**src/rtl/frame_update_scheduler.sv**
```systemverilog
// Round-robin update-slot scheduler: snapshots requesters at vblank start and grants one
// requester at a time, so object state only changes outside the visible region.
module frame_update_scheduler #(
    parameter int unsigned N_REQ          = 4,
    parameter int unsigned V_ACTIVE_START = 36,
    parameter int unsigned V_ACTIVE_END   = 515,
    parameter int unsigned TIMEOUT        = 4095
) (
    input  logic             clk,
    input  logic             rst_n,
    input  logic             enable,
    input  logic [9:0]       HCounter,
    input  logic [9:0]       VCounter,
    input  logic [N_REQ-1:0] req,
    input  logic [N_REQ-1:0] done,
    input  logic             clr_overrun,
    output logic [N_REQ-1:0] grant,
    output logic             frame_tick,
    output logic             busy,
    output logic             overrun,
    output logic [7:0]       frame_count
);

    localparam int unsigned IW = (N_REQ > 1) ? $clog2(N_REQ) : 1;
    localparam int unsigned TW = $clog2(TIMEOUT + 1);

    typedef enum logic [1:0] {StIdle, StArb, StServe} state_e;

    state_e           state_q;
    logic             vb_q;
    logic [N_REQ-1:0] pending_q;
    logic [IW-1:0]    rr_ptr_q;
    logic [IW-1:0]    cur_q;
    logic [TW-1:0]    timer_q;

    logic          vb;
    logic          vb_event;
    logic          guard;
    logic          served;
    logic          timeout_hit;
    logic          set_overrun;
    logic          arb_found;
    logic [IW-1:0] arb_idx;
    logic [IW-1:0] cand;

    // Counters hold each value for many clk cycles, so only the rising edge of vb counts.
    assign vb          = (VCounter == 10'(V_ACTIVE_END + 1)) && (HCounter == 10'd0);
    assign vb_event    = vb && !vb_q;
    assign busy        = (state_q != StIdle);
    assign guard       = (VCounter == 10'(V_ACTIVE_START)) && busy;
    assign served      = done[cur_q];
    assign timeout_hit = (timer_q == TW'(TIMEOUT - 1));
    assign set_overrun = guard || (vb_event && busy) ||
                         ((state_q == StServe) && !served && timeout_hit);

    // Search starts just after the last served requester.
    always_comb begin
        arb_found = 1'b0;
        arb_idx   = '0;
        cand      = '0;
        for (int unsigned k = 1; k <= N_REQ; k++) begin
            cand = IW'((32'(rr_ptr_q) + k) % N_REQ);
            if (!arb_found && pending_q[cand]) begin
                arb_found = 1'b1;
                arb_idx   = cand;
            end
        end
    end

    always_ff @(posedge clk or negedge rst_n) begin
        if (!rst_n) begin
            state_q     <= StIdle;
            vb_q        <= 1'b0;
            pending_q   <= '0;
            rr_ptr_q    <= IW'(N_REQ - 1);
            cur_q       <= '0;
            timer_q     <= '0;
            grant       <= '0;
            frame_tick  <= 1'b0;
            overrun     <= 1'b0;
            frame_count <= 8'd0;
        end else begin
            vb_q       <= vb;
            frame_tick <= vb_event;
            if (vb_event) begin
                frame_count <= frame_count + 8'd1;
            end

            if (set_overrun) begin
                overrun <= 1'b1;
            end else if (clr_overrun) begin
                overrun <= 1'b0;
            end

            if (guard) begin
                grant     <= '0;
                pending_q <= '0;
                state_q   <= StIdle;
            end else begin
                unique case (state_q)
                    StIdle: begin
                        if (vb_event && enable) begin
                            pending_q <= req;
                            state_q   <= StArb;
                        end
                    end
                    StArb: begin
                        if (arb_found) begin
                            grant   <= N_REQ'(1) << arb_idx;
                            cur_q   <= arb_idx;
                            timer_q <= '0;
                            state_q <= StServe;
                        end else begin
                            state_q <= StIdle;
                        end
                    end
                    StServe: begin
                        // A timeout retires the slot exactly like a done.
                        if (served || timeout_hit) begin
                            grant            <= '0;
                            pending_q[cur_q] <= 1'b0;
                            rr_ptr_q         <= cur_q;
                            state_q          <= StArb;
                        end else begin
                            timer_q <= timer_q + TW'(1);
                        end
                    end
                    default: state_q <= StIdle;
                endcase
            end
        end
    end

endmodule

```
**config.mk**
```make
export PLATFORM = asap7
export DESIGN_NAME = frame_update_scheduler
export DESIGN_NICKNAME = d
export VERILOG_FILES = /design/src/rtl/frame_update_scheduler.sv
export SDC_FILE = /design/constraint.sdc
export NUM_CORES = 1
export LEC_CHECK = 0
export BUFFER_PORTS_ARGS = -buffer_cell BUFx2_ASAP7_75t_R
export CORE_MARGIN = 1.2
export CORE_UTILIZATION = 40
export CORNER = BC
export DETAILED_ROUTE_END_ITERATION = 12
export HOLD_SLACK_MARGIN = 5.0
export PLACE_DENSITY_LB_ADDON = 0.25
export SLEW_MARGIN = 40
export SYNTH_ARGS = -nofsm -noshare
export SYNTH_HDL_FRONTEND = slang
export SYNTH_SLANG_ARGS = --single-unit
```
**constraint.sdc**
```tcl
# times in ps, capacitances in fF
create_clock -name clk -period 360 [get_ports clk]
set_clock_uncertainty 20 [all_clocks]
set_input_delay 72 -clock clk [delete_from_list [all_inputs] [get_ports clk]]
set_output_delay 72 -clock clk [all_outputs]
set_load 0.5 [all_outputs]
```
==> summary.md, run 1 <==
| Metric | Value |
|---|---|
| Status | complete, no violations |
| # diodes | 0 |
| Starting Density | 42.2% |
| Busiest grt layer | M2 |
| First-pass GRT wire length | 999 um |
| Core area | 72.3 um^2 |
| Die Footprint | 124 um^2 |
| Post-route minimum period | 288 ps |
| DRT antenna net count | 0 |
| Clock latency on the worst-skew pair | between 30 and 40 ps |
| Vias per cell | between 6 and 7 |
| CTS hold repair buffers | 0 |
| CP peak stage delay | approximately 60 ps |
| DRC | 0 |
| Yosys top cell by area | DFFASRHQNx1 |
| Clock Tree Buf Depth | 2 |
| M3 usage | 11.4% |
| Final hold vios | 0 |
| CP Capture Type | flip-flop |
| R2R depth | 7 |
| Average wire per standard cell | 1.64 um |
| Synth warn | 1 |
| Post-Syn Area | 30.5 um^2 |
| Measured slew at the worst slew-check pin | 126 ps |
| Routed WL | a little under 600 um |
| M4 GRT Util | 2.31% |
| Cell Chain, Critical Path | OR5x1, OR5x1, OA21x2, AOI22x1, INVx2, AO31x2, OA211x2 |
| Fin Setup TNS | 0 ps |
| Via count | 2295 |
| Worst setup endpoint | timer_q[7]$_DFFE_PN0P_ |
| Slowest cell on crit path | DFFASRHQNx1 |
| Total chip power | 229 uW |
| Final #Nets | 332 |
| Yosys top cell area share | roughly 46% |
| Netlist cell types | 32 |
| Worst-path fanout max | 11 |
| Worst EP arrival | around 300 ps |
| Total grt overflow | 0 |
| Share of flip-flops with an asynchronous set or reset | 100% |
| Commonest non-fill, non-tap cell in the layout | BUFx2 |
| Port Buffer Count | 46 |
| Pin count of the biggest net entering global routing | 38 |
| Reg2Reg Capture Point | timer_q[7]$_DFFE_PN0P_ |
| Mapped Avg Cell Area | 0.142 um^2 |
| Cell Rows | 31 |
| Setup crit start kind | flip-flop |
| Area grow syn2layout | 24.5% |
| Synthesized flop and latch total | 37 |
| Initial DRC count | 61 |
| Relative slew margins | between 60% and 70% |
| Most used cell, CP | OR5x1 |
| Worst Setup Path Type | flip-flop to flip-flop |
| Leak pwr | around 0.02 uW |
| Clock Sink Count | 37 |
| # setup viols final | 0 |
| Number of cells on the worst hold path | 1 |
| Final Cycle Share | 80.0% |
| Fmax | 3470 MHz |
| Final Hold Slack | 19.2 ps |
| Max VDD drop | 2.11 mV |
| Die width | 11.1 um |
| Most frequent cells in the layout | 51 x BUFx2, 37 x DFFASRHQNx1, 37 x TIEHIx1 |
| Post-synthesis cell count | 214 |
| Prevailing post-synth register cell | DFFASRHQNx1 |
| Sequential area share after synthesis | 46.0% |
| Power Dens Cells | 6020 nW/um^2 |
| Util after Layout | 52.5% |
| # IOs | 47 |
| H-Tree Level Count | 2 |
| Fill count | 394 |
| Hold WC Path Type | flip-flop to flip-flop |
| Max-cap violations | 0 |
| Layout cell share with drive strength beyond 1 | 32.6% |
| Final Slew Violations | 0 |
| DP HPWL | 466 um |
| Vias in the first global route | between 2k and 2.5k |
| GPL Wtd Cong | approximately 0.57 |
| Flop2flop setup slack | approximately 72 ps |
| CTS tree | done |
| GRT Overall Usage | between 6 and 7% |
| Critical Path Start | timer_q[4]$_DFFE_PN0P_ |
| Clock slew at reported path FFs | about 25 ps |
| Die Span Y | 11.1 um |
| Total iterations of the first detailed-routing run | 2 |
| Worst endpoint required time | ~380 ps |
| Hold Path Origin | grant[0]$_DFFE_PN0P_ |
| Top post-synthesis cells by area | DFFASRHQNx1 46%, INVx1 5.2%, OA21x2 4.7% |
| Reg2Reg Launch Point | timer_q[4]$_DFFE_PN0P_ |
| M2 Use GR | between 10 and 15% |
| Setup Buffers After CTS | 0 |
| Number of CTS-inserted buffers | 5 |
| RSZ-0062 raised after global routing | no |
| Cts repair resizes | 0 |
| Root Buffer | BUFx2 |
-- area by class of cell --
cell class | instances | area [um^2] | area share, %
clock buffers | 8 | 0.948 | 2.50
inverters | 37 | 1.63 | 4.30
multi-input cells | 134 | 14.4 | 37.9
flip-flops and latches | 37 | 14.0 | 37.0
well taps | 62 | 1.81 | 4.76
tie cells | 37 | 1.62 | 4.26
repair buffers | 48 | 3.53 | 9.30
-- metrics by stage --
stage	cell area [um^2]	std cells	setup slack, ps
floorplan	32.1	250	63.5
global placement	37.0	355	44.8
detailed placement	37.0	355	43.3
CTS	38.0	363	73.4
global route	38.0	363	63.5
finish	38.0	363	72.1
-- Yosys cell counts (3+ instances only) --
library cell  instances
AND2x2                7
AND3x1                5
AND5x1                3
AO21x1               15
AOI21x1               3
BUFx2                 3
DFFASRHQNx1          37
INVx1                36
NAND2x1              10
NOR2x1                6
OA211x2               7
OA21x2               14
OAI21x1               9
OAI22x1               4
OR2x2                 6
OR3x1                13
OR4x1                 7
OR5x1                 7
XNOR2x2               5
-- how the worst min path moves through the flow --
stage	to	slack (ps)
after floorplan	grant[0]$_DFFE_PN0P_	17
after global placement	grant[3]$_DFFE_PN0P_	19
after detailed placement	grant[0]$_DFFE_PN0P_	19
after CTS	grant[0]$_DFFE_PN0P_	19
after global routing	grant[0]$_DFFE_PN0P_	21
final	grant[0]$_DFFE_PN0P_	19
-- worst max-delay path: cells and delay by family (launching register included) --
kind            cells  cell delay (ps)
simple gates        2               85
compound gates      4               99
buf+inv             1               19
flops               1               59
-- state kept, by name (all words and copies together) (netlist names) --
| register | flops |
|---|---|
| cur_q | 2 |
| frame_count | 8 |
| pending_q | 4 |
| timer_q | 12 |
| grant | 4 |
| frame_tick | 1 |
| vb_q | 1 |
| rr_ptr_q | 2 |
| state_q | 2 |
| overrun | 1 |
-- kinds of logic after synthesis --
| family | share of synthesized area [%] |
|---|---|
| flip-flops | 46.0 |
| buffers and inverters | 6.65 |
| XOR/XNOR | 3.78 |
| AND/OR/NAND/NOR | 20.5 |
| AO/OA/AOI/OAI | 22.9 |
| other | 0.143 |
-- per-layer routing --
layer | wire length [um] | share of wire (%) | vias to the layer above
M7 | 0 | 0 | -
M6 | 0 | 0 | 0
M5 | 27 | 4.5 | 0
M4 | 55 | 9.2 | 32
M3 | 274 | 46 | 140
M2 | 237 | 40 | 1244
M1 | - | - | 879
-- report_power, final --
| group | leakage [uW] | switching [uW] | total [uW] | internal [uW] |
|---|---|---|---|---|
| combinational | 0.0152 | 11.0 | 18.3 | 7.23 |
| clock | 0.000750 | 51.1 | 113 | 62.3 |
| sequential | 0.00401 | 0.000878 | 97.0 | 97.0 |
| total | 0.0199 | 62.1 | 229 | 167 |
(Power assumes the default switching activity.)
==> inputs of run 2 (changes only) <==
--- a/config.mk
+++ b/config.mk
@@ -5,6 +5,7 @@
 export SDC_FILE = /design/constraint.sdc
 export NUM_CORES = 1
 export LEC_CHECK = 0
+export ABC_AREA = 1
 export BUFFER_PORTS_ARGS = -buffer_cell BUFx2_ASAP7_75t_R
 export CORE_MARGIN = 1.2
 export CORE_UTILIZATION = 40
==> constraint.sdc (replaced) <==
# times in ps, capacitances in fF
create_clock -name clk -period 250 [get_ports clk]
set_clock_uncertainty 20 [all_clocks]
set_input_delay 50 -clock clk [delete_from_list [all_inputs] [get_ports clk]]
set_output_delay 50 -clock clk [all_outputs]
set_load 0.5 [all_outputs]
==> summary.md, run 2 <==
| Metric | Value |
|---|---|
| Cell Rows | 36 (was 31) |
| DRC | 0 (unchanged) |
| Final hold vios | 0 (unchanged) |
| GRT Overall Usage | 6.31% (was 6.17%) |
| Max VDD drop | 2.18 mV (was 2.11 mV) |
| # diodes | 0 (unchanged) |
| DRT antenna net count | 0 (unchanged) |
| Share of flip-flops with an asynchronous set or reset | 100% (unchanged) |
| Slowest cell on crit path | DFFASRHQNx1 (unchanged) |
| Yosys top cell by area | DFFASRHQNx1 (unchanged) |
| Vias in the first global route | 2751 (was 2178) |
| Starting Density | 41.2% (was 42.2%) |
| Worst-path fanout max | 11 (unchanged) |
| Initial DRC count | 35 (was 61) |
| Routed WL | 749 um (was 595 um) |
| Pre-CTS setup slack | 0.805 ps (was 43.3 ps) |
| Clock slew at reported path FFs | 29 ps (was 25 ps) |
| Average wire per standard cell | 1.50 um (was 1.64 um) |
| Top post-synthesis cells by area | DFFASRHQNx1 35%, NAND2x1 9.9%, NOR2x1 9.5% (was DFFASRHQNx1 46%, INVx1 5.2%, OA21x2 4.7%) |
| Post-synthesis cell count | 319 (was 214) |
| Number of CTS-inserted buffers | 5 (unchanged) |
| Yosys top cell area share | 35.4% (was 46.0%) |
| Synth warn | 1 (unchanged) |
| Fill count | 534 (was 394) |
| DP HPWL | 617 um (was 466 um) |
| Measured slew at the worst slew-check pin | 97.8 ps (was 126 ps) |
| # setup viols final | 0 (unchanged) |
| Max reg flops | 12 (unchanged) |
| Total iterations of the first detailed-routing run | 2 (unchanged) |
| RSZ-0062 raised after global routing | no (unchanged) |
| Synthesized flop and latch total | 37 (unchanged) |
| Commonest non-fill, non-tap cell in the layout | INVx1 (was BUFx2) |
| Setup crit start kind | flip-flop (unchanged) |
| Post-Syn Area | 39.6 um^2 (was 30.5 um^2) |
| Most used cell, CP | BUFx6f (was OR5x1) |
| Biggest regs | timer_q: 12 flops, frame_count: 8 flops (unchanged) |
| Post-route minimum period | 242 ps (was 288 ps) |
| Final Hold Slack | 7.85 ps (was 19.2 ps) |
| Clock Sink Count | 37 (unchanged) |
| Synth cell count leaders | 61 x INVx1, 45 x NAND2x1, 43 x NOR2x1, 37 x DFFASRHQNx1, 29 x OAI21x1 (was 37 x DFFASRHQNx1, 36 x INVx1, 15 x AO21x1, 14 x OA21x2, 13 x OR3x1) |
| First-pass GRT wire length | 1.26 mm (was 999 um) |
| Relative slew margins | 69.4% (was 60.7%) |
| Netlist cell types | 27 (was 32) |
| Total chip power | 320 uW (was 229 uW) |
| Root Buffer | BUFx2 (unchanged) |
| Cell Chain, Critical Path | BUFx6f, BUFx6f, OAI21x1, NAND2x1, OA21x2, AND2x2, BUFx6f, INVx1, AO21x1, AND2x2 (was OR5x1, OR5x1, OA21x2, AOI22x1, INVx2, AO31x2, OA211x2) |
| Worst EP arrival | 250 ps (was 303 ps) |
| Fin Setup TNS | 0 ps (unchanged) |
| Prevailing post-synth register cell | DFFASRHQNx1 (unchanged) |
| Worst Setup Path Type | flip-flop to flip-flop (unchanged) |
| Vias per cell | 5.74 (was 6.32) |
| Fmax | 4130 MHz (was 3470 MHz) |
| Die Span Y | 12.3 um (was 11.1 um) |
| Most frequent cells in the layout | 60 x INVx1, 52 x BUFx2, 45 x NAND2x1 (was 51 x BUFx2, 37 x DFFASRHQNx1, 37 x TIEHIx1) |
| Power Dens Cells | 6500 nW/um^2 (was 6020 nW/um^2) |
| Area grow syn2layout | 24.5% (about the same) |
| CP delay by family, top | buffers and inverters (was compound AO/OA/AOI/OAI gates) |
| Leak pwr | 0.0308 uW (was 0.0199 uW) |
| Status | complete, no violations (unchanged) |
| Clock Tree Buf Depth | 2 (unchanged) |
| Hold Path Origin | clr_overrun (was grant[0]$_DFFE_PN0P_) |
| Final Cycle Share | 96.9% (was 80.0%) |
| GPL Wtd Cong | 0.554 (was 0.566) |
| H-Tree Level Count | 2 (unchanged) |
| Pin count of the biggest net entering global routing | 29 (was 38) |
| Hold WC Path Type | input port to flip-flop (was flip-flop to flip-flop) |
| Reg with most FFs | timer_q (unchanged) |
| Via count | 2868 (was 2295) |
| Crit path buf inv count | 4 (was 1) |
| Die width | 12.3 um (was 11.1 um) |
| Max-cap violations | 0 (unchanged) |
| Mapped Avg Cell Area | 0.124 um^2 (was 0.142 um^2) |
| Layout cell share with drive strength beyond 1 | 26.2% (was 32.6%) |
| Setup ws final | 7.85 ps (was 72.1 ps) |
| Worst endpoint required time | 258 ps (was 375 ps) |
| Reg2Reg Launch Point | rr_ptr_q[0]$_DFFE_PN1P_ (was timer_q[4]$_DFFE_PN0P_) |
| Total grt overflow | 0 (unchanged) |
| Sequential area share after synthesis | 35.4% (was 46.0%) |
| CP peak stage delay | 49 ps (was 59 ps) |
| Final Slew Violations | 0 (unchanged) |
| CTS tree | done (unchanged) |
| Port Buffer Count | 46 (unchanged) |
| Die Footprint | 152 um^2 (was 124 um^2) |
| Cell with the most instances after synthesis | INVx1 (was DFFASRHQNx1) |
| CP Capture Type | flip-flop (unchanged) |
| Final #Nets | 459 (was 332) |
| Critical Path Start | rr_ptr_q[0]$_DFFE_PN1P_ (was timer_q[4]$_DFFE_PN0P_) |
| Clock latency on the worst-skew pair | 40 ps (was 39 ps) |
| Core area | 96.1 um^2 (was 72.3 um^2) |
| # IOs | 47 (unchanged) |
[run 2: cell count changes after synthesis, moves of 8 or more]
| cell | delta |
|---|---|
| AO21x1 | +9 |
| AOI21x1 | +12 |
| INVx1 | +25 |
| NAND2x1 | +35 |
| NOR2x1 | +37 |
| OA21x2 | -10 |
| OAI21x1 | +20 |
| OR3x1 | -12 |
| XOR2x2 | +8 |
[run 2: power breakdown]
part | switching, uW | total [uW] | internal [uW] | leakage, uW
registers | 0.0198 | 147 | 147 | 0.00414
clock network | 80.5 | 139 | 58.6 | 0.000544
logic | 20.7 | 33.8 | 13.1 | 0.0261
total | 101 | 320 | 219 | 0.0308
[run 2: timing repair]
item                       4_1_cts  5_1_grt
hold buffers                     1        0
resized for setup                0        2
pin swaps                        1        1
hold endpoints to repair        17        0
setup endpoints to repair        6       11
setup buffers                    1        3
[run 2: worst reg2reg max path: stages, from the launching register on]
cell and delay (ps):
DFFASRHQNx1 49, BUFx6f 20, BUFx6f 15, OAI21x1 15
NAND2x1 14, OA21x2 23, AND2x2 20, BUFx6f 18
INVx1 7, AO21x1 16, AND2x2 15
[run 2: worst paths after layout]
| kind | slack, ps | to | cells after the start |
|---|---|---|---|
| min reg2reg | 21 | timer_q[6]$_DFFE_PN0P_ | 1 |
| max reg2reg | 8 | timer_q[0]$_DFFE_PN0P_ | 10 |
| max | 8 | timer_q[0]$_DFFE_PN0P_ | 10 |
| min | 8 | overrun$_DFFE_PN0P_ | 3 |
| min in group asynchronous | 9 | frame_count[3]$_DFFE_PN0P_ | 2 |
| max in group asynchronous | 135 | timer_q[6]$_DFFE_PN0P_ | 3 |
[run 2: per-stage QoR]
step	std cells	util (%)	area (um^2)
floorplan	355	-	41.2
detailed placement	487	50.0	48.0
finish	500	51.3	49.3
CTS	497	50.9	48.9
global route	500	51.3	49.3
global placement	487	50.0	48.0
[run 2: routing by layer]
layer,vias to the layer above,global-route usage [%],wire length [um]
M1,1176,-,-
M2,1549,15.2,318
M3,122,12.1,345
M4,21,2.05,66
M5,0,1.52,18
M6,0,0,0
M7,-,0,0
[run 2: kinds of logic (layout without fill, tap and decap cells)]
family | Yosys count | after routing | synth area share, %
AOI/OAI and AO/OA | 78 | 78 | 21.6
xor gates and xnor gates | 8 | 8 | 3.24
buffers and inverters | 66 | 139 | 8.06
DFF | 37 | 37 | 35.4
other | 1 | 37 | 0.110
and+or+nand+nor | 129 | 129 | 31.5
[run 2: cell type report]
| class | count | area, um^2 | share of cell area (%) |
|---|---|---|---|
| Multi-Input combinational cell | 215 | 22.4 | 45.4 |
| Clock inverter | 2 | 0.146 | 0.296 |
| Sequential cell | 37 | 14.0 | 28.5 |
| Clock buffer | 6 | 0.598 | 1.21 |
| Tie cell | 37 | 1.62 | 3.28 |
| Tap cell | 72 | 2.10 | 4.26 |
| Inverter | 62 | 2.83 | 5.74 |
| Timing Repair Buffer | 69 | 5.58 | 11.3 |
==> inputs of run 3 (changes only) <==
--- a/config.mk
+++ b/config.mk
@@ -12,7 +12,7 @@
 export CORNER = BC
 export DETAILED_ROUTE_END_ITERATION = 12
 export HOLD_SLACK_MARGIN = 5.0
-export PLACE_DENSITY_LB_ADDON = 0.25
+export PLACE_DENSITY = 0.64
 export SLEW_MARGIN = 40
 export SYNTH_ARGS = -nofsm -noshare
 export SYNTH_HDL_FRONTEND = slang
==> summary.md, run 3 (synthesized netlist as in run 2, its figures left out) <==
| Metric | Value |
|---|---|
| Status | complete, no violations (unchanged) |
| Final Cycle Share | 95.9% (was 96.9%) |
| Final hold vios | 0 (unchanged) |
| Fin Setup TNS | 0 ps (unchanged) |
| Comb pwr share | 10.5% (about the same) |
| Setup crit start kind | flip-flop (unchanged) |
| # setup viols final | 0 (unchanged) |
| Vias in the first global route | 2822 (was 2751) |
| Leak pwr | 0.0303 uW (was 0.0308 uW) |
| Setup ws final | 10.2 ps (was 7.85 ps) |
| DRC | 0 (unchanged) |
| Clock latency on the worst-skew pair | 40 ps (about the same) |
| Switching Share | 31.4% (was 31.6%) |
| Initial DRC count | 34 (was 35) |
| M4 Wirelength | 59 um (was 66 um) |
| Area grow syn2layout | 23.7% (was 24.5%) |
| Register area | 14.0 um^2 (unchanged) |
| Critical path depth in cells | 9 (was 10) |
| Slowest cell on crit path | DFFASRHQNx1 (unchanged) |
| Power Dens Cells | 6520 nW/um^2 (was 6500 nW/um^2) |
| Number of CTS-inserted buffers | 5 (unchanged) |
| Port Buffer Count | 46 (unchanged) |
| CTS tree | done (unchanged) |
| DP HPWL | 624 um (was 617 um) |
| CP delay by family, top | simple AND/OR/NAND/NOR gates (was buffers and inverters) |
| Internal power | 219 uW (about the same) |
| Total chip power | 319 uW (was 320 uW) |
| Core area | 96.1 um^2 (unchanged) |
| Pre-CTS setup slack | 7.70 ps (was 0.805 ps) |
| Flop2flop setup slack | 10 ps (was 8 ps) |
| Cell Rows | 36 (unchanged) |
| Util after Layout | 51.0% (was 51.3%) |
| Max reg flops | 12 (unchanged) |
| DRT antenna net count | 0 (unchanged) |
| GRT Overall Usage | 6.28% (was 6.31%) |
| Most frequent cells in the layout | 60 x INVx1, 52 x BUFx2, 45 x NAND2x1 (unchanged) |
| Area of the multi-input gates | 22.5 um^2 (was 22.4 um^2) |
| Fill count | 533 (was 534) |
| Total grt overflow | 0 (unchanged) |
| Starting Density | 41.2% (unchanged) |
| Root Buffer | BUFx2 (unchanged) |
| Total iterations of the first detailed-routing run | 3 (was 2) |
| # IOs | 47 (unchanged) |
| Relative slew margins | 74.3% (was 69.4%) |
| Pin count of the biggest net entering global routing | 25 (was 29) |
| Routed WL | 744 um (was 749 um) |
| CP Capture Type | flip-flop (unchanged) |
| Clk pwr share | 43.3% (was 43.4%) |
| Die Footprint | 152 um^2 (unchanged) |
| Biggest regs | timer_q: 12 flops, frame_count: 8 flops (unchanged) |
| Via count | 2829 (was 2868) |
| Worst Setup Path Type | flip-flop to flip-flop (unchanged) |
| Worst-path fanout max | 12 (was 11) |
| Clock Tree Buf Depth | 2 (unchanged) |
| Clock Sink Count | 37 (unchanged) |
| Clock slew at reported path FFs | 29 ps (about the same) |
| Crit path buf inv count | 1 (was 4) |
| Post-route minimum period | 240 ps (was 242 ps) |
| R2R depth | 9 (was 10) |
| # diodes | 0 (unchanged) |
| WL M2 | 301 um (was 318 um) |
| Die width | 12.3 um (unchanged) |
| Hold WC Path Type | input port to async pin (was input port to flip-flop) |
| Commonest non-fill, non-tap cell in the layout | INVx1 (unchanged) |
| Cell Chain, Critical Path | NAND2x2, AND2x4, NAND2x2, OAI21x1, NOR2x2, BUFx6f, NOR2x1, OAI21x1, OAI21x1 (was BUFx6f, BUFx6f, OAI21x1, NAND2x1, OA21x2, AND2x2, BUFx6f, INVx1, AO21x1, AND2x2) |
| Layout cell share with drive strength beyond 1 | 25.6% (was 26.2%) |
| Worst endpoint required time | 256 ps (was 258 ps) |
| Setup Buffers After CTS | 0 (was 1) |
| Fmax | 4170 MHz (was 4130 MHz) |
| Max VDD drop | 2.96 mV (was 2.18 mV) |
| Final #Nets | 456 (was 459) |
| M3 Routed Length | 356 um (was 345 um) |
| Average wire per standard cell | 1.50 um (about the same) |
| Net Sw Power | 100 uW (was 101 uW) |
| Sequential group share of total power | 46.2% (was 46.0%) |
| H-Tree Level Count | 2 (unchanged) |
| CP peak stage delay | 57 ps (was 49 ps) |
| Final Slew Violations | 0 (unchanged) |
| Reg with most FFs | timer_q (unchanged) |
| Measured slew at the worst slew-check pin | 82.2 ps (was 97.8 ps) |
| Most used cell, CP | OAI21x1 (was BUFx6f) |
| GPL Wtd Cong | 0.540 (was 0.554) |
| RSZ-0062 raised after global routing | no (unchanged) |
| Max-cap violations | 0 (unchanged) |
| Die Span Y | 12.3 um (unchanged) |
| Vias per cell | 5.69 (was 5.74) |
| First-pass GRT wire length | 1.26 mm (about the same) |
| Worst EP arrival | 246 ps (was 250 ps) |
## run 3: routing by layer
metal	track usage (%)	up-vias	part of all wire, %
M6	0	0	0
M4	1.79	25	7.9
M1	-	1170	-
M7	0	-	0
M3	12.7	118	48
M5	1.63	0	3.5
M2	14.4	1516	40
## run 3: final timing paths
path,start,to
setup / recovery,state_q[1]$_DFFE_PN0P_,grant[2]$_DFFE_PN0P_
hold / removal,rst_n,frame_count[3]$_DFFE_PN0P_
setup reg to reg,state_q[1]$_DFFE_PN0P_,grant[2]$_DFFE_PN0P_
hold reg to reg,timer_q[6]$_DFFE_PN0P_,timer_q[6]$_DFFE_PN0P_
max in group asynchronous,rst_n,timer_q[3]$_DFFE_PN0P_
min in group clk,clr_overrun,overrun$_DFFE_PN0P_
## run 3: worst register-to-register path, stage by stage (launching register included)
cell	delay (ps)
DFFASRHQNx1	57
NAND2x2	21
AND2x4	20
NAND2x2	8
OAI21x1	16
NOR2x2	20
BUFx6f	22
NOR2x1	15
OAI21x1	15
OAI21x1	12
## run 3: cell type report
cell class | instances | area share (%)
multi-input combinational | 215 | 45.8
sequential | 37 | 28.6
timing repair buffer | 66 | 10.6
inverter | 62 | 5.78
tap | 72 | 4.29
tie | 37 | 3.30
clock buffer | 6 | 1.22
clock inverter | 2 | 0.298
## run 3: power by group through the flow
stage | sequential (uW) | clock [uW] | combinational, uW
after floorplan | 152 | 0 | 14.8
after global placement | 152 | 0 | 33.2
after detailed placement | 152 | 0 | 33.3
after CTS | 147 | 141 | 33.7
after global routing | 147 | 147 | 35.9
final | 147 | 138 | 33.6
## run 3: per-stage QoR
step / std cells / instance area [um^2] / hold WS, ps
after floorplan: 355 / 41.2 / 4.21
after global placement: 488 / 48.0 / 19.4
after detailed placement: 488 / 48.0 / 20.6
after CTS: 497 / 48.8 / 6.58
after global routing: 497 / 49.0 / 5.25
final: 497 / 49.0 / 5.68
## run 3: what timing repair did
item	CTS	global route
hold buffers	1	0
setup endpoints to repair	0	10
gates resized for setup	0	3
hold endpoints to repair	21	0
